This design was run with a modified .lib file in place of the original IHP SG13G2 PDK's. Gate delays, capacitances and power were changed (see the excerpt below), so these are not the results of the original IHP SG13G2. The PDK's .lef, .gds and wire RC files are unchanged.

**config.mk**
```make
export PLATFORM = ihp-sg13g2
export DESIGN_NAME = pwm_multi_channel_flat
export DESIGN_NICKNAME = d
export VERILOG_FILES = /design/src/rtl/pwm_multi_channel_if.sv /design/src/rtl/pwm_multi_channel.sv /design/src/flat_wrapper.sv
export SDC_FILE = /design/constraint.sdc
export NUM_CORES = 1
export LEC_CHECK = 0
export BUFFER_PORTS_ARGS = -buffer_cell sg13g2_buf_4
export CAP_MARGIN = 15
export CORE_UTILIZATION = 47
export CTS_CLUSTER_DIAMETER = 50
export DETAILED_ROUTE_END_ITERATION = 10
export HOLD_SLACK_MARGIN = 0.02
export LIB_FILES = /design/modified/sg13g2_stdcell_typ_1p20V_25C.lib
export PLACE_DENSITY = 0.74
export REMOVE_ABC_BUFFERS = 1
export SYNTH_ARGS = -nofsm -noshare
export SYNTH_HDL_FRONTEND = slang
export SYNTH_SLANG_ARGS = --single-unit
```
**constraint.sdc**
```tcl
create_clock -name CLK -period 1.55 [get_ports CLK]
set_input_delay 0.465 -clock CLK [delete_from_list [all_inputs] [get_ports CLK]]
set_output_delay 0.465 -clock CLK [all_outputs]
set_load 0.1 [all_outputs]
```
**src/rtl/pwm_multi_channel_if.sv**
```systemverilog
// Write bus for pwm_multi_channel: strobe, channel select and duty value.
interface pwm_multi_channel_if #(
    parameter int CH_BITS = 2,
    parameter int WIDTH   = 8
);
    logic               WR_EN;
    logic [CH_BITS-1:0] WR_CH;
    logic [WIDTH-1:0]   WR_DUTY;

    modport master (output WR_EN, WR_CH, WR_DUTY);
    modport slave  (input  WR_EN, WR_CH, WR_DUTY);
endinterface

```
**src/rtl/pwm_multi_channel.sv**
```systemverilog
// Multi-channel PWM with a shared prescaled period counter and double-buffered duties.
// Define PWM_CENTER_ALIGN_EN for a centre-aligned (triangle) counter instead of edge-aligned.
module pwm_multi_channel #(
    parameter int CH       = 4,
    parameter int CH_BITS  = 2,
    parameter int WIDTH    = 8,
    parameter int PRESCALE = 120
) (
    input  logic                 CLK,
    input  logic                 RST,
    pwm_multi_channel_if.slave   bus,
    output logic                 PERIOD_END,
    output logic [CH-1:0]        MOUT
);
    localparam int PW = (PRESCALE > 1) ? $clog2(PRESCALE) : 1;
    localparam logic [WIDTH-1:0] MAX = '1;
    localparam logic [PW-1:0] PRESC_LAST = PW'(PRESCALE - 1);

    logic [PW-1:0]    presc;
    logic             tick;
    logic [WIDTH-1:0] cnt;
    logic [WIDTH-1:0] cnt_next;
    logic             reload;
    logic [WIDTH-1:0] shadow [CH];
    logic [WIDTH-1:0] active [CH];
    logic [CH-1:0]    mout_next;

    assign tick = (presc == PRESC_LAST);

    always_ff @(posedge CLK) begin
        if (RST || tick) begin
            presc <= '0;
        end else begin
            presc <= presc + 1'b1;
        end
    end

`ifdef PWM_CENTER_ALIGN_EN
    typedef enum logic {DIR_UP, DIR_DOWN} dir_t;
    dir_t dir;
    dir_t dir_next;

    always_ff @(posedge CLK) begin
        if (RST) begin
            cnt <= '0;
            dir <= DIR_UP;
        end else begin
            cnt <= cnt_next;
            dir <= dir_next;
        end
    end

    // The valley (cnt==0 while heading down) is held for one tick and is the reload point.
    always_comb begin
        cnt_next = cnt;
        dir_next = dir;
        reload   = 1'b0;
        if (tick) begin
            if (dir == DIR_UP) begin
                if (cnt == MAX) begin
                    dir_next = DIR_DOWN;
                    cnt_next = cnt - 1'b1;
                end else begin
                    cnt_next = cnt + 1'b1;
                end
            end else begin
                if (cnt == '0) begin
                    dir_next = DIR_UP;
                    cnt_next = cnt + 1'b1;
                    reload   = 1'b1;
                end else begin
                    cnt_next = cnt - 1'b1;
                end
            end
        end
    end
`else
    always_ff @(posedge CLK) begin
        if (RST) begin
            cnt <= '0;
        end else begin
            cnt <= cnt_next;
        end
    end

    always_comb begin
        cnt_next = cnt;
        reload   = 1'b0;
        if (tick) begin
            cnt_next = cnt + 1'b1;
            reload   = (cnt == MAX);
        end
    end
`endif

    // Reload samples the pre-write shadow value, so a colliding write lands a period later.
    always_ff @(posedge CLK) begin
        for (int unsigned i = 0; i < CH; i++) begin
            if (RST) begin
                shadow[i] <= '0;
                active[i] <= '0;
            end else begin
                if (bus.WR_EN && (bus.WR_CH == CH_BITS'(i))) begin
                    shadow[i] <= bus.WR_DUTY;
                end
                if (reload) begin
                    active[i] <= shadow[i];
                end
            end
        end
    end

    always_comb begin
        mout_next = '0;
        for (int unsigned i = 0; i < CH; i++) begin
            mout_next[i] = (cnt < active[i]);
        end
    end

    always_ff @(posedge CLK) begin
        if (RST) begin
            MOUT       <= '0;
            PERIOD_END <= 1'b0;
        end else begin
            MOUT       <= mout_next;
            PERIOD_END <= reload;
        end
    end
endmodule

```
**src/flat_wrapper.sv**
```systemverilog
// flat-port wrapper written by rule: the top's interface ports become plain ports
module pwm_multi_channel_flat 
#(
    parameter int CH       = 4,
    parameter int CH_BITS  = 2,
    parameter int WIDTH    = 8,
    parameter int PRESCALE = 120
)
  (CLK, RST, PERIOD_END, MOUT, bus_WR_EN, bus_WR_CH, bus_WR_DUTY);
  pwm_multi_channel_if #(.CH_BITS(CH_BITS), .WIDTH(WIDTH)) bus_i ();
  input  logic CLK;
  input  logic RST;
  output logic PERIOD_END;
  output logic [CH-1:0] MOUT;
  input wire logic [$bits(bus_i.WR_EN)-1:0] bus_WR_EN;
  input wire logic [$bits(bus_i.WR_CH)-1:0] bus_WR_CH;
  input wire logic [$bits(bus_i.WR_DUTY)-1:0] bus_WR_DUTY;
  assign bus_i.WR_EN = bus_WR_EN;
  assign bus_i.WR_CH = bus_WR_CH;
  assign bus_i.WR_DUTY = bus_WR_DUTY;
  pwm_multi_channel #(.CH(CH), .CH_BITS(CH_BITS), .WIDTH(WIDTH), .PRESCALE(PRESCALE)) u_core (.CLK(CLK), .RST(RST), .bus(bus_i), .PERIOD_END(PERIOD_END), .MOUT(MOUT));
endmodule
```
**ihp-sg13g2_excerpts/config.mk**
```make
# Excerpt of ihp-sg13g2/config.mk
# A value set with ?= is a default, which the design's own settings replace.
export DONT_USE_CELLS += \
sg13g2_lgcp_1 \
sg13g2_sighold \
sg13g2_slgcp_1 \
sg13g2_dfrbp_2
export IO_PLACER_V ?= Metal2
export IO_PLACER_H ?= Metal3
export CORE_MARGIN ?= 17.5
export PLACE_DENSITY ?= 0.65
export MIN_ROUTING_LAYER    ?= Metal2
export MAX_ROUTING_LAYER    ?= Metal5
```
**ihp-sg13g2_excerpts/tech.lef**
```lef
# Excerpt of ihp-sg13g2/lef/sg13g2_tech.lef
LAYER Metal2
  TYPE ROUTING ;
  DIRECTION VERTICAL ;
  PITCH 0.48 ;
  WIDTH 0.20 ;
END Metal2
LAYER Metal3
  TYPE ROUTING ;
  DIRECTION HORIZONTAL ;
  PITCH 0.42 ;
  WIDTH 0.20 ;
END Metal3
LAYER Metal4
  TYPE ROUTING ;
  DIRECTION VERTICAL ;
  PITCH 0.48 ;
  WIDTH 0.20 ;
END Metal4
LAYER Metal5
  TYPE ROUTING ;
  DIRECTION HORIZONTAL ;
  PITCH 0.42 ;
  WIDTH 0.20 ;
END Metal5
# Excerpt of ihp-sg13g2/lef/sg13g2_stdcell.lef
SITE CoreSite
  CLASS CORE ;
  SIZE 0.48 BY 3.78 ;
END CoreSite
```
**ihp-sg13g2_excerpts/setRC.tcl**
```tcl
# Excerpt of ihp-sg13g2/setRC.tcl
# Resistance in kohm and capacitance in pF, per um of wire. Final timing uses extracted values instead.
set_layer_rc -layer Metal2 -resistance 2.53519E-03 -capacitance 1.69121E-04
set_layer_rc -layer Metal3 -resistance 1.54329E-03 -capacitance 1.82832E-04
set_layer_rc -layer Metal4 -resistance 6.31424E-04 -capacitance 1.66454E-04
set_layer_rc -layer Metal5 -resistance 6.84051E-04 -capacitance 8.57431E-05
set_wire_rc -signal -resistance 2.07259E-03 -capacitance 1.73072E-04
set_wire_rc -clock -resistance 2.48603E-03 -capacitance 1.44812E-04
```
**ihp-sg13g2_excerpts/modified/cells.lib**
```liberty
/* modified .lib: these are not the original PDK's values */
/* An excerpt, not the whole library; the values are the modified ones that the flow read. It holds,
   for a selection of cell families, the type with the most instances after synthesis of the first
   run. It also covers part of the worst setup path after layout of the first run. Some of that
   path's arcs have their delay table, with only the index points near the path's slews and loads.
   The other tables are samples, cut to their first index points. Everything else is left out. */
/* /design/modified/sg13g2_stdcell_typ_1p20V_25C.lib (modified) */
library (sg13g2_stdcell_typ_1p20V_25C) {
  delay_model : table_lookup;
  capacitive_load_unit (1,pf);
  leakage_power_unit : "1pW";
  time_unit : "1ns";
  voltage_unit : "1V";
  nom_voltage : 1.2;
  power_lut_template (POWER_7x7ds1) {
    variable_1 : input_transition_time;
    variable_2 : total_output_net_capacitance;
  }
  lu_table_template (TIMING_DELAY_7x7ds1) {
    variable_1 : input_net_transition;
    variable_2 : total_output_net_capacitance;
  }
  power_lut_template (passive_POWER_7x1ds1) {
    variable_1 : input_transition_time;
  }
  cell (sg13g2_a21oi_2) {
    area : 14.5152;
    cell_leakage_power : 226.657;
    pin (Y) {
      direction : "output";
      function : "!((A1*A2)+B1)";
      max_capacitance : 0.6;
      timing () {
        related_pin : "A2";
        timing_sense : negative_unate;
        timing_type : combinational;
        cell_rise (TIMING_DELAY_7x7ds1) {
          index_1 ("0.0186, 0.0966, 0.174");
          index_2 ("0.001, 0.0468");
          values ( \
            "0.033147, 0.12072", \
            "0.0510566, 0.142256", \
            "0.0614478, 0.160349" \
          );
        }
      }
      internal_power () {
        related_pin : "B1";
        rise_power (POWER_7x7ds1) {
          index_1 ("0.0186, 0.0966, 0.174");
          index_2 ("0.001, 0.0468, 0.078");
          values ( \
            "0.00384039, 0.0047239, 0.00465189", \
            "0.00382852, 0.00434175, 0.00429599", \
            "0.00423396, 0.00413005, 0.0042574" \
          );
        }
      }
    }
    pin (A1) {
      direction : "input";
      capacitance : 0.00558052;
      rise_capacitance : 0.00552779;
      fall_capacitance : 0.00563324;
    }
    pin (A2) {
      direction : "input";
      capacitance : 0.00583707;
      rise_capacitance : 0.00592451;
      fall_capacitance : 0.00574963;
    }
    pin (B1) {
      direction : "input";
      capacitance : 0.00541451;
      rise_capacitance : 0.00555038;
      fall_capacitance : 0.00527862;
    }
  }
  cell (sg13g2_and4_2) {
    area : 16.3296;
    cell_leakage_power : 146.09;
    pin (X) {
      direction : "output";
      function : "(A*B*C*D)";
      max_capacitance : 0.6;
      timing () {
        related_pin : "B";
        timing_sense : positive_unate;
        timing_type : combinational;
        cell_rise (TIMING_DELAY_7x7ds1) {
          index_1 ("0.0186, 0.0966");
          index_2 ("0.001, 0.0468");
          values ( \
            "0.101301, 0.165984", \
            "0.121404, 0.186044" \
          );
        }
      }
      timing () {
        related_pin : "D";
        timing_sense : positive_unate;
        timing_type : combinational;
        cell_rise (TIMING_DELAY_7x7ds1) {
          index_1 ("0.0186, 0.0966");
          index_2 ("0.001, 0.0468");
          values ( \
            "0.109193, 0.173512", \
            "0.12779, 0.192351" \
          );
        }
      }
    }
    pin (A) {
      direction : "input";
      capacitance : 0.00223125;
      rise_capacitance : 0.00222305;
      fall_capacitance : 0.00223946;
    }
    pin (B) {
      direction : "input";
      capacitance : 0.00234303;
      rise_capacitance : 0.00237982;
      fall_capacitance : 0.00230624;
    }
    pin (C) {
      direction : "input";
      capacitance : 0.00234097;
      rise_capacitance : 0.00238646;
      fall_capacitance : 0.00229547;
    }
    pin (D) {
      direction : "input";
      capacitance : 0.00234727;
      rise_capacitance : 0.00240162;
      fall_capacitance : 0.00229293;
    }
  }
  cell (sg13g2_buf_1) {
    area : 7.2576;
    cell_leakage_power : 90.4599;
    pin (X) {
      direction : "output";
      function : "A";
      max_capacitance : 0.3;
    }
    pin (A) {
      direction : "input";
      capacitance : 0.00219549;
      rise_capacitance : 0.00222395;
      fall_capacitance : 0.00216703;
    }
  }
  cell (sg13g2_buf_2) {
    area : 9.072;
    pin (X) {
      direction : "output";
      function : "A";
      max_capacitance : 0.6;
      timing () {
        related_pin : "A";
        timing_sense : positive_unate;
        timing_type : combinational;
        cell_rise (TIMING_DELAY_7x7ds1) {
          index_1 ("0.174, 0.3294, 0.6408, 1.263");
          index_2 ("0.0468, 0.078");
          values ( \
            "0.192333, 0.236555", \
            "0.232014, 0.275516", \
            "0.290626, 0.333672", \
            "0.372147, 0.416032" \
          );
        }
      }
    }
    pin (A) {
      direction : "input";
      capacitance : 0.00254068;
      rise_capacitance : 0.00258311;
      fall_capacitance : 0.00249825;
    }
  }
  cell (sg13g2_dfrbpq_1) {
    area : 48.9888;
    cell_leakage_power : 296.099;
    pin (Q) {
      direction : "output";
      function : "IQ";
      max_capacitance : 0.3;
      timing () {
        related_pin : "CLK";
        timing_sense : non_unate;
        timing_type : rising_edge;
        cell_rise (TIMING_DELAY_7x7ds1) {
          index_1 ("0.0186, 0.0966, 0.174");
          index_2 ("0.001, 0.0234");
          values ( \
            "0.112545, 0.15952", \
            "0.139596, 0.186985", \
            "0.158077, 0.20538" \
          );
        }
      }
    }
    pin (CLK) {
      direction : "input";
      capacitance : 0.00307434;
      rise_capacitance : 0.00329598;
      fall_capacitance : 0.00281577;
      internal_power () {
        rise_power (passive_POWER_7x1ds1) {
          index_1 ("0.0186, 0.0966, 0.174");
          values ( \
            "0.00927931, 0.00895482, 0.008977" \
          );
        }
      }
    }
    pin (D) {
      direction : "input";
      capacitance : 0.00157578;
      rise_capacitance : 0.00156458;
      fall_capacitance : 0.00158699;
    }
    pin (RESET_B) {
      direction : "input";
      capacitance : 0.00564619;
      rise_capacitance : 0.00565721;
      fall_capacitance : 0.005637;
    }
    ff (IQ,IQN) {
      clear : "RESET_B'";
      clocked_on : "CLK";
      next_state : "D";
    }
  }
  cell (sg13g2_inv_1) {
    area : 5.4432;
    cell_leakage_power : 70.5636;
    pin (Y) {
      direction : "output";
      function : "!(A)";
      max_capacitance : 0.3;
      timing () {
        related_pin : "A";
        timing_sense : negative_unate;
        timing_type : combinational;
        cell_rise (TIMING_DELAY_7x7ds1) {
          index_1 ("0.0186, 0.0966");
          index_2 ("0.001, 0.0234, 0.039");
          values ( \
            "0.0160405, 0.0662196, 0.0999469", \
            "0.0310701, 0.0993556, 0.134427" \
          );
        }
      }
    }
    pin (A) {
      direction : "input";
      capacitance : 0.00226529;
      rise_capacitance : 0.00230617;
      fall_capacitance : 0.00222441;
    }
  }
  cell (sg13g2_nand2_1) {
    area : 7.2576;
    cell_leakage_power : 69.0588;
    pin (Y) {
      direction : "output";
      function : "!(A*B)";
      max_capacitance : 0.3;
      internal_power () {
        related_pin : "B";
        rise_power (POWER_7x7ds1) {
          index_1 ("0.0186, 0.0966, 0.174");
          index_2 ("0.001, 0.0234");
          values ( \
            "0.00130434, 0.001403", \
            "0.00120234, 0.00131197", \
            "0.00128013, 0.00127074" \
          );
        }
      }
    }
    pin (A) {
      direction : "input";
      capacitance : 0.0023376;
      rise_capacitance : 0.00237139;
      fall_capacitance : 0.00230382;
    }
    pin (B) {
      direction : "input";
      capacitance : 0.00241228;
      rise_capacitance : 0.00250778;
      fall_capacitance : 0.00231676;
    }
  }
  cell (sg13g2_nand2_2) {
    area : 10.8864;
    pin (Y) {
      direction : "output";
      function : "!(A*B)";
      max_capacitance : 0.6;
      timing () {
        related_pin : "B";
        timing_sense : negative_unate;
        timing_type : combinational;
        cell_fall (TIMING_DELAY_7x7ds1) {
          index_1 ("0.0186, 0.0966, 0.174, 0.3294");
          index_2 ("0.001, 0.0468, 0.078");
          values ( \
            "0.0325336, 0.129189, 0.193687", \
            "0.0556348, 0.165048, 0.23024", \
            "0.0686045, 0.195652, 0.263797", \
            "0.0848146, 0.245896, 0.322221" \
          );
        }
      }
    }
    pin (A) {
      direction : "input";
      capacitance : 0.00452921;
      rise_capacitance : 0.00460422;
      fall_capacitance : 0.00445421;
    }
    pin (B) {
      direction : "input";
      capacitance : 0.00462764;
      rise_capacitance : 0.00482137;
      fall_capacitance : 0.0044339;
    }
  }
  cell (sg13g2_nor2_1) {
    area : 7.2576;
    cell_leakage_power : 62.1926;
    pin (Y) {
      direction : "output";
      function : "!(A+B)";
      max_capacitance : 0.3;
    }
    pin (A) {
      direction : "input";
      capacitance : 0.00316231;
      rise_capacitance : 0.00313267;
      fall_capacitance : 0.00319195;
    }
    pin (B) {
      direction : "input";
      capacitance : 0.00303582;
      rise_capacitance : 0.00311248;
      fall_capacitance : 0.00295915;
    }
  }
  cell (sg13g2_nor3_2) {
    area : 16.3296;
    pin (Y) {
      direction : "output";
      function : "!(A+B+C)";
      max_capacitance : 0.6;
      timing () {
        related_pin : "B";
        timing_sense : negative_unate;
        timing_type : combinational;
        cell_rise (TIMING_DELAY_7x7ds1) {
          index_1 ("0.0186, 0.0966");
          index_2 ("0.001, 0.0468, 0.078, 0.1296");
          values ( \
            "0.0653445, 0.272089, 0.410711, 0.639686", \
            "0.090136, 0.301473, 0.440643, 0.670127" \
          );
        }
      }
    }
    pin (A) {
      direction : "input";
      capacitance : 0.00599008;
      rise_capacitance : 0.00592167;
      fall_capacitance : 0.00605849;
    }
    pin (B) {
      direction : "input";
      capacitance : 0.00598187;
      rise_capacitance : 0.00598016;
      fall_capacitance : 0.00598358;
    }
    pin (C) {
      direction : "input";
      capacitance : 0.00579472;
      rise_capacitance : 0.00597288;
      fall_capacitance : 0.00561656;
    }
  }
  cell (sg13g2_o21ai_1) {
    area : 9.072;
    cell_leakage_power : 94.98;
    pin (Y) {
      direction : "output";
      function : "!((A1+A2)*B1)";
      max_capacitance : 0.3;
      timing () {
        related_pin : "A1";
        timing_sense : negative_unate;
        timing_type : combinational;
        cell_rise (TIMING_DELAY_7x7ds1) {
          index_1 ("0.0186, 0.0966, 0.174");
          index_2 ("0.001, 0.0234");
          values ( \
            "0.0501311, 0.16772", \
            "0.0715112, 0.192024", \
            "0.085413, 0.212824" \
          );
        }
      }
    }
    pin (A1) {
      direction : "input";
      capacitance : 0.00380985;
      rise_capacitance : 0.00391452;
      fall_capacitance : 0.00370518;
    }
    pin (A2) {
      direction : "input";
      capacitance : 0.00377488;
      rise_capacitance : 0.00398612;
      fall_capacitance : 0.00356364;
    }
    pin (B1) {
      direction : "input";
      capacitance : 0.00362688;
      rise_capacitance : 0.00372857;
      fall_capacitance : 0.00352519;
    }
  }
  cell (sg13g2_or2_1) {
    area : 9.072;
    cell_leakage_power : 126.385;
    pin (X) {
      direction : "output";
      function : "(A+B)";
      max_capacitance : 0.3;
      timing () {
        related_pin : "A";
        timing_sense : positive_unate;
        timing_type : combinational;
        cell_rise (TIMING_DELAY_7x7ds1) {
          index_1 ("0.0186, 0.0966");
          index_2 ("0.001, 0.0234, 0.039");
          values ( \
            "0.0343837, 0.074628, 0.101122", \
            "0.0570535, 0.0976171, 0.124144" \
          );
        }
      }
    }
    pin (A) {
      direction : "input";
      capacitance : 0.00264156;
      rise_capacitance : 0.00263145;
      fall_capacitance : 0.00265166;
    }
    pin (B) {
      direction : "input";
      capacitance : 0.00245792;
      rise_capacitance : 0.00251339;
      fall_capacitance : 0.00240244;
    }
  }
  cell (sg13g2_tiehi) {
    area : 7.2576;
    cell_leakage_power : 38.3236;
    pin (L_HI) {
      direction : "output";
      function : "1";
    }
  }
  cell (sg13g2_xnor2_1) {
    area : 14.5152;
    cell_leakage_power : 144.128;
    pin (Y) {
      direction : "output";
      function : "!(A^B)";
      max_capacitance : 0.3;
      timing () {
        related_pin : "A";
        timing_sense : non_unate;
        timing_type : combinational;
        cell_rise (TIMING_DELAY_7x7ds1) {
          index_1 ("0.0186, 0.0966, 0.174");
          index_2 ("0.001, 0.0234");
          values ( \
            "0.0565719, 0.193872", \
            "0.0852153, 0.227326", \
            "0.103009, 0.256222" \
          );
        }
      }
    }
    pin (A) {
      direction : "input";
      capacitance : 0.00590288;
      rise_capacitance : 0.00593773;
      fall_capacitance : 0.00586803;
    }
    pin (B) {
      direction : "input";
      capacitance : 0.00534273;
      rise_capacitance : 0.00536509;
      fall_capacitance : 0.00532036;
    }
  }
}
```
The following results are with the modified .lib, not the original.
; ---- After elaboration in Yosys (flattened, before gate mapping)
; Memory sizes are Yosys's and may differ from the RTL's.
; Index checks and enable logic that the tools add are counted.
[op_classes]
add_sub_neg = 2
n_lt_le_gt_ge = 4
eq_ne = 5
mux = 26
n_bitwise = 8
n_reduce_logical = 6
[ops]
columns = op, n
row1 = 2-to-1 mux 8 bit, 8
row2 = < comparator 8 bit, 4
row3 = 2-to-1 mux 1 bit, 18
row4 = adder 8 x 1 -> 8 bit (second input constant), 1
row5 = equality test 8 bit (second input constant), 1
row6 = OR 1 bit, 8
row7 = adder 7 x 1 -> 7 bit (second input constant), 1
row8 = equality test 7 bit (second input constant), 1
row9 = equality test 2 bit (second input constant), 2
row10 = logical AND 1 bit, 4
row11 = equality test 2 x 1 -> 1 bit (second input constant), 1
row12 = zero test 2 bit, 1
row13 = logical OR 1 bit, 1
[word_totals]
register_bits = 20
ramBits = 64
output_inout_bits = 5
word_cells = 57
mem_count = 2
[mem_list]
columns = name, depth, word_bits, read_ports, rd_clocked_by_memory_dff, write_ports, line
row1 = u_core.active, 4, 8, 4, 0, 4, pwm_multi_channel.sv:25  ; logic [WIDTH-1:0] active [CH];
row2 = u_core.shadow, 4, 8, 4, 0, 4, pwm_multi_channel.sv:24  ; logic [WIDTH-1:0] shadow [CH];

; ---- Depth between registers and ports, before layout
; Gate-level depths: netlist of the first run.
[depth]
ltp_word = 6
depth_mapped = 8
ltp_nobuf = 6

; ---- Worst setup path after synthesis of the first run
; OpenSTA, ideal clock, no wires.
[synth_path]
kind = input port to flip-flop
startpoint = input port RST
endpoint = memory u_core.shadow[3][5] (netlist: u_core.shadow[1][13])
arrival_ps = 1154
setup_slack_ps = 306
path_stages = 7
path_buffers = 3
cell_sequence = buf_1 nor2_1 and3_1 buf_1 buf_1 nand2_1 o21ai_1
[synth_rtl]
columns = item, line
row1 = start: declaration, flat_wrapper.sv:12  ; input logic RST;
row2 = end: declaration, pwm_multi_channel.sv:24

; ---- Use of the excerpt's cells after synthesis of the first run
[synth_cells_by_type]
columns = cell, n, total_area_um2
row1 = dfrbpq_1, 84, 4115.1
row2 = nand2_1, 77, 558.8
row3 = o21ai_1, 45, 408.2
row4 = nand2_2, 31, 337.5
row5 = a21oi_2, 30, 435.5
row6 = nor2_1, 24, 174.2
row7 = buf_1, 19, 137.9
row8 = inv_1, 18, 98.0
row9 = xnor2_1, 10, 145.2
row10 = or2_1, 4, 36.3
row11 = and4_2, 2, 32.7
row12 = nor3_2, 1, 16.3
row13 = buf_2, 1, 9.1
row14 = tiehi, 1, 7.3
row15 = types not in the excerpt (19), 128, 1358.9
row16 = total, 475, 7870.8

; ---- Cell delays on the worst setup path of the routed design of the first run
; With extracted wires. A load is pins plus wire; the timer also models wire resistance, so a delay can differ from the table's value at that load.
[layout_path_start]
kind = flip-flop to flip-flop
launch_clk_at_ns = 0.3377
[layout_arcs]
columns = cell, pins, edges, wire_delay_in_ns, input_transition_ns, fanout, output_load_pF, cell_delay_ns, out_arrival_ns
row1 = dfrbpq_1, CLK -> Q, rise -> rise, 0.0000, 0.0368, 6, 0.0231, 0.1652, 0.5028
row2 = and4_2, B -> X, rise -> rise, 0.0001, 0.0720, 5, 0.0192, 0.1406, 0.6436
row3 = and4_2, D -> X, rise -> rise, 0.0001, 0.0464, 3, 0.0174, 0.1388, 0.7824
row4 = nand2_2, B -> Y, rise -> fall, 0.0002, 0.0442, 3, 0.0169, 0.0751, 0.8577
row5 = nor3_2, B -> Y, fall -> rise, 0.0001, 0.0706, 8, 0.0500, 0.3050, 1.1628
row6 = buf_2, A -> X, rise -> rise, 0.0010, 0.3432, 8, 0.0504, 0.2393, 1.4031
row7 = nand2_2, B -> Y, rise -> fall, 0.0002, 0.1134, 1, 0.0072, 0.0739, 1.4771
row8 = a21oi_2, A2 -> Y, fall -> rise, 0.0001, 0.0413, 1, 0.0046, 0.0453, 1.5225
[layout_path_end]
arrival_ns = 1.5225
required_ns = 1.8043
setup_slack_ns = 0.2818

The following results are with the modified .lib, not the original.
==> summary.md, run 1 <==
| Metric | Value |
|---|---|
| Status | `complete, but fails checks` |
| Failing checks | `max-fanout violations` |
| Share of layout cells above drive strength 1 | `19.35%` |
| Mux cell area share after synthesis | `0%` |
| First-pass GRT wire length | `19.94 mm` |
| Cell Rows | `33` |
| Layout Utilization | `57.59%` |
| Crit. End Element | `flip-flop` |
| Max-fanout violation count | `1` |
| Antenna cells | `0` |
| Drt drc | `0` |
| Combinational share of power | `2.8%` |
| Final Max Tran Viols | `0` |
| Placed Cells | `586` |
| Worst Path Arrival | `1.52 ns` |
| Post-CTS Setup Bufs | `0` |
| XOR/XNOR share of the synthesized area | `2.029%` |
| Buf+Inv Stages, Crit Path | `1` |
| Antenna violations before repair | `0` |
| Part of the power in registers | `58.5%` |
| Gate Count Post-Synth | `475` |
| Tmin final | `1.268 ns` |
| Placement Setup Slack | `0.2521 ns` |
| Crit-path cells | `and4_2, and4_2, nand2_2, nor3_2, buf_2, nand2_2, a21oi_2` |
| N_taps | `0` |
| Max incr delay on CP | `0.30 ns` |
| Clk network pwr share | `38.7%` |
| Startpoint Class | `flip-flop` |
| Die area | `0.02703 sq mm` |
| Post-synth top flop | `dfrbpq_1` |
| Vias in the first global route | `3419` |
| Worst Hold Path Cells | `2` |
| Maxcap violations | `0` |
| Clk_skew | `0.008716 ns` |
| CTS H-tree lvls | `4` |
| Largest net degree at the start of global routing | `17` |
| Via density per instance | `5.333` |
| Slew headroom | `86.31%` |
| Maximum vdd drop | `0.008325 V` |
| Syn avg cell area | `16.57 sq um` |
| WL Metal2 | `6.681 mm` |
| CTS buffer count | `17` |
| Hold Path Class | `flip-flop to flip-flop` |
| Drt total wl | `11.98 mm` |
| DR pass1 iterations | `4` |
| Final Wtd Congestion | `0.4738` |
| Crit share post-route | `81.82%` |
| Largest family of logic cells by synthesized area | `simple AND/OR/NAND/NOR gates` |
| CP required | `1.80 ns` |
| Multi-input logic area | `0.003362 sq mm` |
| Via count | `3280` |
| Commonest cells after routing, fill and taps aside | `84 x dfrbpq_1, 84 x tiehi, 77 x nand2_1, 48 x nand2b_1, 45 x o21ai_1` |
| R2R cell count | `7` |
| Synth Cell Area | `0.007871 sq mm` |
| Sw Ratio | `16.52%` |
| Post-DRT Antenna Nets | `0` |
| Crit path max-delay family | `simple AND/OR/NAND/NOR gates` |
| Simple-Gate Fraction of Synth Area | `26.65%` |
| Critical path class | `flip-flop to flip-flop` |
| Root Buffer | `buf_4` |
| Area Growth Syn to Fin | `17.84%` |
| Initial core utilization | `48.87%` |
| IO Count | `18` |
| Psw | `709.0 uW` |
| Ys Warns | `1` |
| Hpwl dp | `9.251 mm` |
| Leak pwr | `321.9 nW` |
| Worst skew pair latency | `0.34 ns` |
| Yosys reg bits | `84` |
| Hold_buf cts | `0` |
| Sequential fraction of the synthesis area | `52.28%` |
| Clock buffer depth | `2` |
| RSZ-0062 raised after global routing | `false` |
| Final setup viols | `0` |
| Core ar. | `0.01611 sq mm` |
| DR iter-0 viols | `120` |
| Metal4 routed WL | `129 um` |
| Post-CTS Resized | `0` |
| Clock transition at path regs | `0.04 ns` |
| GRT Residual Overflow | `0` |
| Instance count on the critical path | `7` |
| Fmax | `0.7885 GHz` |
| Synth cell types | `33` |
| Slew @ Worst Pin | `0.3432 ns` |
| WL Metal3 | `5.170 mm` |
| # fillers | `855` |
| Nets | `618` |
| Vert. Die Dim | `164.4 um` |
| Critical-path top delay cell | `nor3_2` |
| CTS tree | `done` |
| Worst Setup Slack, final | `0.2818 ns` |
| Power Internal | `3.581 mW` |
| I/O Buffers | `17` |
| Post-synthesis compound-gate area fraction | `14.04%` |
| Endpoints failing hold | `0` |
| Tot Pwr | `4.291 mW` |
| Pwr/cell area | `462.6 mW/mm^2` |
| Setup TNS | `0 ns` |
| CP max FO | `8` |
| Die X | `164.4 um` |
| CTS sink cnt | `84` |
| GRT Resource Usage Total | `6.413%` |
| Reg area | `0.004115 sq mm` |
| WL per Instance | `19.48 um` |
| Non-filler cells, final | `615` |
## state kept, by name, indices dropped and copies added (netlist names)
name               flops
u_core.PERIOD_END      1
u_core.MOUT            4
u_core.shadow         32
u_core.cnt             8
u_core.presc           7
u_core.active         32
## metal layers
| layer | global-route usage (%) | vias up | share of wire (%) |
|---|---|---|---|
| Metal5 | 0 | - | 0 |
| Metal4 | 0 | 0 | 1.1 |
| Metal1 | - | 1820 | - |
| Metal2 | 15.99 | 1428 | 56 |
| Metal3 | 10.25 | 32 | 43 |
## logic make-up (layout without fill, tap and decap cells)
| logic type | after synthesis | after routing |
|---|---|---|
| simple gates | 237 | 237 |
| buf+inv | 44 | 101 |
| other cells | 1 | 84 |
| flops | 84 | 84 |
| xor+xnor | 11 | 11 |
| compound gates | 98 | 98 |
## stage by stage
step / hold WS (ns) / cell area [sq um]
2_1_floorplan: 0.1937 / 8185
3_3_place_gp: 0.2027 / 8709
3_5_place_dp: 0.2033 / 8709
4_1_cts: 0.2076 / 9275
5_1_grt: 0.2110 / 9275
6_report: 0.2104 / 9275
## cell usage after synthesis, types with 6 or more instances
master / instances / share of area [%]
xnor2_1: 10 / 1.8
buf_8: 6 / 1.8
a21oi_2: 30 / 5.5
nor2b_1: 16 / 1.8
o21ai_1: 45 / 5.2
nor2_1: 24 / 2.2
inv_1: 18 / 1.2
nand2b_1: 48 / 5.5
dfrbpq_1: 84 / 52
a221oi_1: 6 / 1.1
nand2_2: 31 / 4.3
nand4_1: 6 / 0.83
nor3_1: 8 / 0.92
a21oi_1: 10 / 1.2
buf_1: 19 / 1.8
nand2_1: 77 / 7.1
nand3_1: 8 / 0.92
## final timing paths
kind	startpoint	to	slack, ns
worst max-delay path	u_core.presc[0]	u_core.active[0][1]	0.28
worst min register to register	u_core.shadow[0][5]	u_core.active[0][5]	0.21
worst min-delay path	u_core.shadow[0][5]	u_core.active[0][5]	0.21
worst max register to register	u_core.presc[0]	u_core.active[0][1]	0.28
## final cells by class
type	count	share of cell area (%)
Clock buffer	29	6.103
Inverter	18	1.056
Sequential cell	84	44.37
Timing Repair Buffer	54	5.653
Tie cell	84	6.573
Multi-Input combinational cell	346	36.25
## power groups by stage
stage               clock network (mW)  registers, mW  logic [mW]
floorplan                            0           2.53      0.0547
global placement                     0           2.54       0.113
detailed placement                   0           2.54       0.116
CTS                               1.69           2.51       0.116
global route                      1.78           2.51       0.136
finish                            1.66           2.51       0.119
## worst register-to-register path: cells and delay by family, from the launching register on
kind,cells,stage delay (ns)
flip-flops,1,0.17
AND/OR/NAND/NOR,5,0.74
buffers and inverters,1,0.24
AO/OA/AOI/OAI,1,0.05
Power figures use the tool's default switching activity.
==> run 2, diff against run 1 <==
--- a/config.mk
+++ b/config.mk
@@ -5,6 +5,7 @@
 export SDC_FILE = /design/constraint.sdc
 export NUM_CORES = 1
 export LEC_CHECK = 0
+export ABC_AREA = 1
 export BUFFER_PORTS_ARGS = -buffer_cell sg13g2_buf_4
 export CAP_MARGIN = 15
 export CORE_UTILIZATION = 47
@@ -12,7 +13,7 @@
 export DETAILED_ROUTE_END_ITERATION = 10
 export HOLD_SLACK_MARGIN = 0.02
 export LIB_FILES = /design/modified/sg13g2_stdcell_typ_1p20V_25C.lib
-export PLACE_DENSITY = 0.74
+export PLACE_DENSITY = 0.75
 export REMOVE_ABC_BUFFERS = 1
 export SYNTH_ARGS = -nofsm -noshare
 export SYNTH_HDL_FRONTEND = slang
==> constraint.sdc (replaced) <==
create_clock -name CLK -period 1.3 [get_ports CLK]
set_input_delay 0.39 -clock CLK [delete_from_list [all_inputs] [get_ports CLK]]
set_output_delay 0.39 -clock CLK [all_outputs]
set_load 0.1 [all_outputs]
The following results are with the modified .lib, not the original.
==> summary.md, run 2 <==
| Metric | Value |
|---|---|
| RR Endpoint | `u_core.active[2][6]` |
| Gate Count Post-Synth | `436` |
| Clock buffer depth | `2` |
| I/O Buffers | `17` |
| Worst reg2reg setup slack | `0.13 ns` |
| CTS tree | `done` |
| Top Registers | `u_core.active: 32 flops, u_core.shadow: 32 flops, u_core.cnt: 8 flops` |
| Largest net degree at the start of global routing | `17` |
| Failing checks | `max-fanout violations` |
| Post-CTS Setup Bufs | `0` |
| Clock transition at path regs | `0.04 ns` |
| Nets | `581` |
| R2R cell count | `9` |
| Tmin final | `1.170 ns` |
| Syn avg cell area | `16.60 sq um` |
| Part of the power in registers | `59.1%` |
| Vert. Die Dim | `159.1 um` |
| Maxcap violations | `0` |
| CP required | `1.55 ns` |
| CTS buffer count | `17` |
| DR pass1 iterations | `4` |
| Crit path max-delay family | `simple AND/OR/NAND/NOR gates` |
| WL Metal2 | `5.809 mm` |
| Sw Ratio | `15.93%` |
| Die area | `0.02531 sq mm` |
| Worst skew pair latency | `0.33 ns` |
| Instance count on the critical path | `9` |
| Initial core utilization | `48.50%` |
| Crit share post-route | `89.98%` |
| Post-synth top flop | `dfrbpq_1` |
| Buf+Inv Stages, Crit Path | `2` |
| Hold Path Class | `flip-flop to flip-flop` |
| Drt total wl | `10.93 mm` |
| Hpwl dp | `8.644 mm` |
| Power Internal | `4.257 mW` |
| Crit-path cells | `nand2_2, nor2_2, and3_1, nand3_1, nor3_2, buf_8, buf_1, nand2_2, nand2_2` |
| IO Count | `18` |
| Leading area contributor after synthesis | `dfrbpq_1` |
| Crit. End Element | `flip-flop` |
| Via count | `2990` |
| Hold endpoint | `u_core.presc[0]` |
| Post-CTS Resized | `0` |
| Worst Hold Path Cells | `1` |
| Root Buffer | `buf_4` |
| Share of layout cells above drive strength 1 | `20.76%` |
| Commonest cells after routing, fill and taps aside | `84 x dfrbpq_1, 84 x tiehi, 72 x nand2_1, 62 x nand2_2, 48 x inv_1` |
| Antenna violations before repair | `0` |
| Layout Utilization | `58.67%` |
| Clk_skew | `0.003507 ns` |
| Cell Rows | `32` |
| Synth Cell Area | `0.007238 sq mm` |
| Commonest cells post-synth | `84 x dfrbpq_1, 72 x nand2_1, 62 x nand2_2, 48 x inv_1, 30 x o21ai_1` |
| CTS sink cnt | `84` |
| Critical-path top delay cell | `dfrbpq_1` |
| Top cells by area, synth | `dfrbpq_1 57%, nand2_2 9.3%, nand2_1 7.2%` |
| Max-fanout violation count | `1` |
| Synth cell types | `23` |
| CTS H-tree lvls | `4` |
| Combinational share of power | `2.4%` |
| Ys Warns | `1` |
| Via density per instance | `5.173` |
| Yosys reg bits | `84` |
| Fmax | `0.8549 GHz` |
| Maximum vdd drop | `0.01221 V` |
| Yosys top cell area share | `56.86%` |
| Pwr/cell area | `578.4 mW/mm^2` |
| Status | `complete, but fails checks` |
| # fillers | `818` |
| Worst Path Arrival | `1.42 ns` |
| Sequential fraction of the synthesis area | `56.86%` |
| Final setup viols | `0` |
| Die X | `159.1 um` |
| Final Max Tran Viols | `0` |
| Critical path class | `flip-flop to flip-flop` |
| Psw | `806.4 uW` |
| FF-to-FF Start | `u_core.cnt[1]` |
| First-pass GRT wire length | `18.22 mm` |
| WL per Instance | `18.90 um` |
| Final instance area | `0.008754 sq mm` |
| CP max FO | `8` |
| Max incr delay on CP | `0.19 ns` |
| Drt drc | `0` |
| Hold_sp | `u_core.presc[0]` |
| GRT Residual Overflow | `0` |
| Vias in the first global route | `3047` |
| RSZ-0062 raised after global routing | `false` |
| Final Wtd Congestion | `0.4604` |
| DR iter-0 viols | `140` |
| Clk network pwr share | `38.5%` |
| Leak pwr | `290.8 nW` |
| Slew headroom | `87.24%` |
| Hold_buf cts | `0` |
| CP dominant cell by count | `nand2_2` |
| Post-DRT Antenna Nets | `0` |
| Antenna cells | `0` |
| Core ar. | `0.01492 sq mm` |
| Top-count cell post-synth | `dfrbpq_1` |
| Endpoints failing hold | `0` |
| Dpl cell area | `0.008188 sq mm` |
| Area Growth Syn to Fin | `20.96%` |
| N_taps | `0` |
| WL Metal3 | `4.768 mm` |
| GRT Resource Usage Total | `6.277%` |
| Slew @ Worst Pin | `0.3199 ns` |
| Startpoint Class | `flip-flop` |
| Metal4 routed WL | `343 um` |
## run 2: changes by cell type after synthesis, moves of 12 or more
cell / change
nand2b_1: -42
nand2_2: +31
a21oi_2: -30
inv_1: +30
and2_1: +22
nor2b_1: -15
o21ai_1: -15
buf_1: -13
a21o_1: +12
## run 2: cells by family after synthesis
kind of cell / count (synthesis) / synth area share, %
buffers and inverters: 57 / 5.190
AND/OR/NAND/NOR: 215 / 26.73
AO/OA/AOI/OAI: 79 / 11.13
flip-flops: 84 / 56.86
other: 1 / 0.1003
## run 2: how the worst max path moves through the flow
stage / from / to / slack, ns
after floorplan: u_core.cnt[1] / u_core.active[2][7] / -0.14
after global placement: RST / u_core.shadow[0][1] / 0.14
after detailed placement: RST / u_core.shadow[1][1] / 0.09
after CTS: u_core.cnt[1] / u_core.active[2][6] / 0.13
after global routing: u_core.cnt[1] / u_core.active[2][7] / 0.03
final: u_core.cnt[1] / u_core.active[2][6] / 0.13
## run 2: metrics by stage
stage / setup slack [ns] / std cells / hold WS, ns / setup TNS (ns) / power, mW
final: 0.1303 / 578 / 0.1998 / 0 / 5.063
after global routing: 0.03053 / 578 / 0.1876 / 0 / 5.248
after CTS: 0.1275 / 578 / 0.2030 / 0 / 5.112
after detailed placement: 0.08556 / 549 / 0.1943 / 0 / 3.145
after global placement: 0.1450 / 549 / 0.1903 / 0 / 3.142
after floorplan: -0.1365 / 510 / 0.1818 / -4.138 / 3.084
## run 2: power by group through the flow
stage	registers, mW	logic (mW)	clock network, mW
floorplan	3.02	0.0663	0
global placement	3.02	0.119	0
detailed placement	3.02	0.121	0
CTS	2.99	0.121	2.00
global route	2.99	0.143	2.11
finish	2.99	0.124	1.95
## run 2: cell type report
cell class	count	area [sq um]	share of cell area [%]
Inverter	48	261.3	2.984
Sequential cell	84	4115	47.01
Tie cell	84	609.6	6.964
Timing Repair Buffer	39	462.7	5.285
Clock buffer	29	566.1	6.466
Multi-Input combinational cell	294	2740	31.30
## run 2: metal layers
metal   up-vias  share of wire (%)  GRT usage (%)
Metal1     1648                  -              -
Metal2     1272                 53          16.27
Metal3       68                 44          9.626
Metal4        2                3.1              0
Metal5        -              0.046              0
==> run 3, diff against run 2 <==
--- a/config.mk
+++ b/config.mk
@@ -13,7 +13,7 @@
 export DETAILED_ROUTE_END_ITERATION = 10
 export HOLD_SLACK_MARGIN = 0.02
 export LIB_FILES = /design/modified/sg13g2_stdcell_typ_1p20V_25C.lib
-export PLACE_DENSITY = 0.75
+export PLACE_DENSITY_LB_ADDON = 0.15
 export REMOVE_ABC_BUFFERS = 1
 export SYNTH_ARGS = -nofsm -noshare
 export SYNTH_HDL_FRONTEND = slang
The following results are with the modified .lib, not the original.
==> summary.md, run 3 (same netlist as run 2, synthesis figures left out) <==
| Metric | Value |
|---|---|
| Placement Setup Slack | `0.1348 ns` |
| Fmax | `0.8998 GHz` |
| WL Metal3 | `5.023 mm` |
| Endpoints failing hold | `0` |
| CP required | `1.55 ns` |
| Pwr/cell area | `580.6 mW/mm^2` |
| Drt total wl | `11.24 mm` |
| Vias in the first global route | `3124` |
| Antenna violations before repair | `0` |
| Final Max Tran Viols | `0` |
| Root Buffer | `buf_4` |
| Die X | `159.1 um` |
| Tmin final | `1.111 ns` |
| Nets | `582` |
| Status | `complete, but fails checks` |
| Crit. End Element | `flip-flop` |
| Max-fanout violation count | `1` |
| Hpwl dp | `8.934 mm` |
| GRT Resource Usage Total | `6.454%` |
| First-pass GRT wire length | `18.80 mm` |
| GRT Residual Overflow | `0` |
| Post-CTS Resized | `0` |
| Startpoint Class | `flip-flop` |
| Metal4 routed WL | `215 um` |
| DR pass1 iterations | `4` |
| Cell Rows | `32` |
| Clock buffer depth | `2` |
| Final Wtd Congestion | `0.4849` |
| Setup TNS | `0 ns` |
| Slew @ Worst Pin | `0.3399 ns` |
| CTS tree | `done` |
| Top Registers | `u_core.active: 32 flops, u_core.shadow: 32 flops, u_core.cnt: 8 flops` |
| N_taps | `0` |
| Commonest cells after routing, fill and taps aside | `84 x dfrbpq_1, 84 x tiehi, 72 x nand2_1, 62 x nand2_2, 48 x inv_1` |
| Slew headroom | `86.44%` |
| Worst Path Arrival | `1.36 ns` |
| Failing checks | `max-fanout violations` |
| DR iter-0 viols | `120` |
| Drt drc | `0` |
| Area Growth Syn to Fin | `20.68%` |
| Antenna cells | `0` |
| Clk_skew | `0.003326 ns` |
| Post-DRT Antenna Nets | `0` |
| CP max FO | `8` |
| Via count | `3021` |
| WL per Instance | `19.41 um` |
| Critical path class | `flip-flop to flip-flop` |
| Final instance area | `0.008735 sq mm` |
| IO Count | `18` |
| Leak pwr | `294.9 nW` |
| Final setup viols | `0` |
| Share of layout cells above drive strength 1 | `20.90%` |
| Worst Setup Slack, final | `0.1887 ns` |
| Maxcap violations | `0` |
| Largest net degree at the start of global routing | `17` |
| RSZ-0062 raised after global routing | `false` |
| Clock transition at path regs | `0.04 ns` |
| Via density per instance | `5.218` |
| # fillers | `797` |
| Worst Hold Path Cells | `1` |
| I/O Buffers | `17` |
| Hold Path Class | `flip-flop to flip-flop` |
| CTS H-tree lvls | `4` |
| CTS sink cnt | `84` |
| WL Metal2 | `6.001 mm` |
| Crit share post-route | `85.49%` |
| Maximum vdd drop | `0.02052 V` |
| R2R cell count | `9` |
| Hold_buf cts | `0` |
| Post-CTS Setup Bufs | `0` |
| Vert. Die Dim | `159.1 um` |
| Worst skew pair latency | `0.33 ns` |
| Die area | `0.02531 sq mm` |
| Core ar. | `0.01492 sq mm` |
| Dpl cell area | `0.008168 sq mm` |
| CTS buffer count | `17` |
| Initial core utilization | `48.50%` |
## run 3: changes by cell type in the layout (fill, tap and decap cells not counted), sizes merged
cell | previous run | this run
buf | 68 | 69
## run 3: worst max-delay path: stages, from the launching register on
cell	delay, ns
dfrbpq_1	0.19
nand2_2	0.09
nor2_2	0.09
and3_1	0.08
nand3_1	0.09
nor3_2	0.11
buf_8	0.11
buf_1	0.15
nand2_2	0.08
nand2_2	0.03
## run 3: per-layer routing
layer | share of wire [%] | track usage (%)
Metal5 | 0 | 0
Metal2 | 53 | 16.26
Metal3 | 45 | 10.22
Metal4 | 1.9 | 0.05330
## run 3: worst paths after layout
path / start / end / slack [ns]
worst max-delay path: u_core.cnt[1] / u_core.active[2][5] / 0.19
worst max register to register: u_core.cnt[1] / u_core.active[2][5] / 0.19
worst min-delay path: u_core.presc[0] / u_core.presc[0] / 0.20
worst min register to register: u_core.presc[0] / u_core.presc[0] / 0.20
## run 3: final cells by class
cell class	instances	area (sq um)	share of cell area [%]
flip-flops and latches	84	4115	47.11
multi-input cells	294	2740	31.37
tie cells	84	609.6	6.980
clock buffers	29	566.1	6.481
repair buffers	40	442.7	5.069
inverters	48	261.3	2.991
## run 3: through the flow
stage | util (%) | total power, mW | hold WS (ns) | instances
floorplan | - | 3.084 | 0.1818 | 510
global placement | 54.74 | 3.144 | 0.1909 | 550
detailed placement | 54.74 | 3.147 | 0.2007 | 550
CTS | 58.54 | 5.118 | 0.2055 | 579
global route | 58.54 | 5.254 | 0.1834 | 579
finish | 58.54 | 5.072 | 0.2030 | 579
## run 3: report_power, final
| part | internal (mW) | switching [mW] | total, mW |
|---|---|---|---|
| sequential | 2.97 | 0.0156 | 2.99 |
| clock | 1.24 | 0.710 | 1.95 |
| combinational | 0.0381 | 0.0881 | 0.126 |
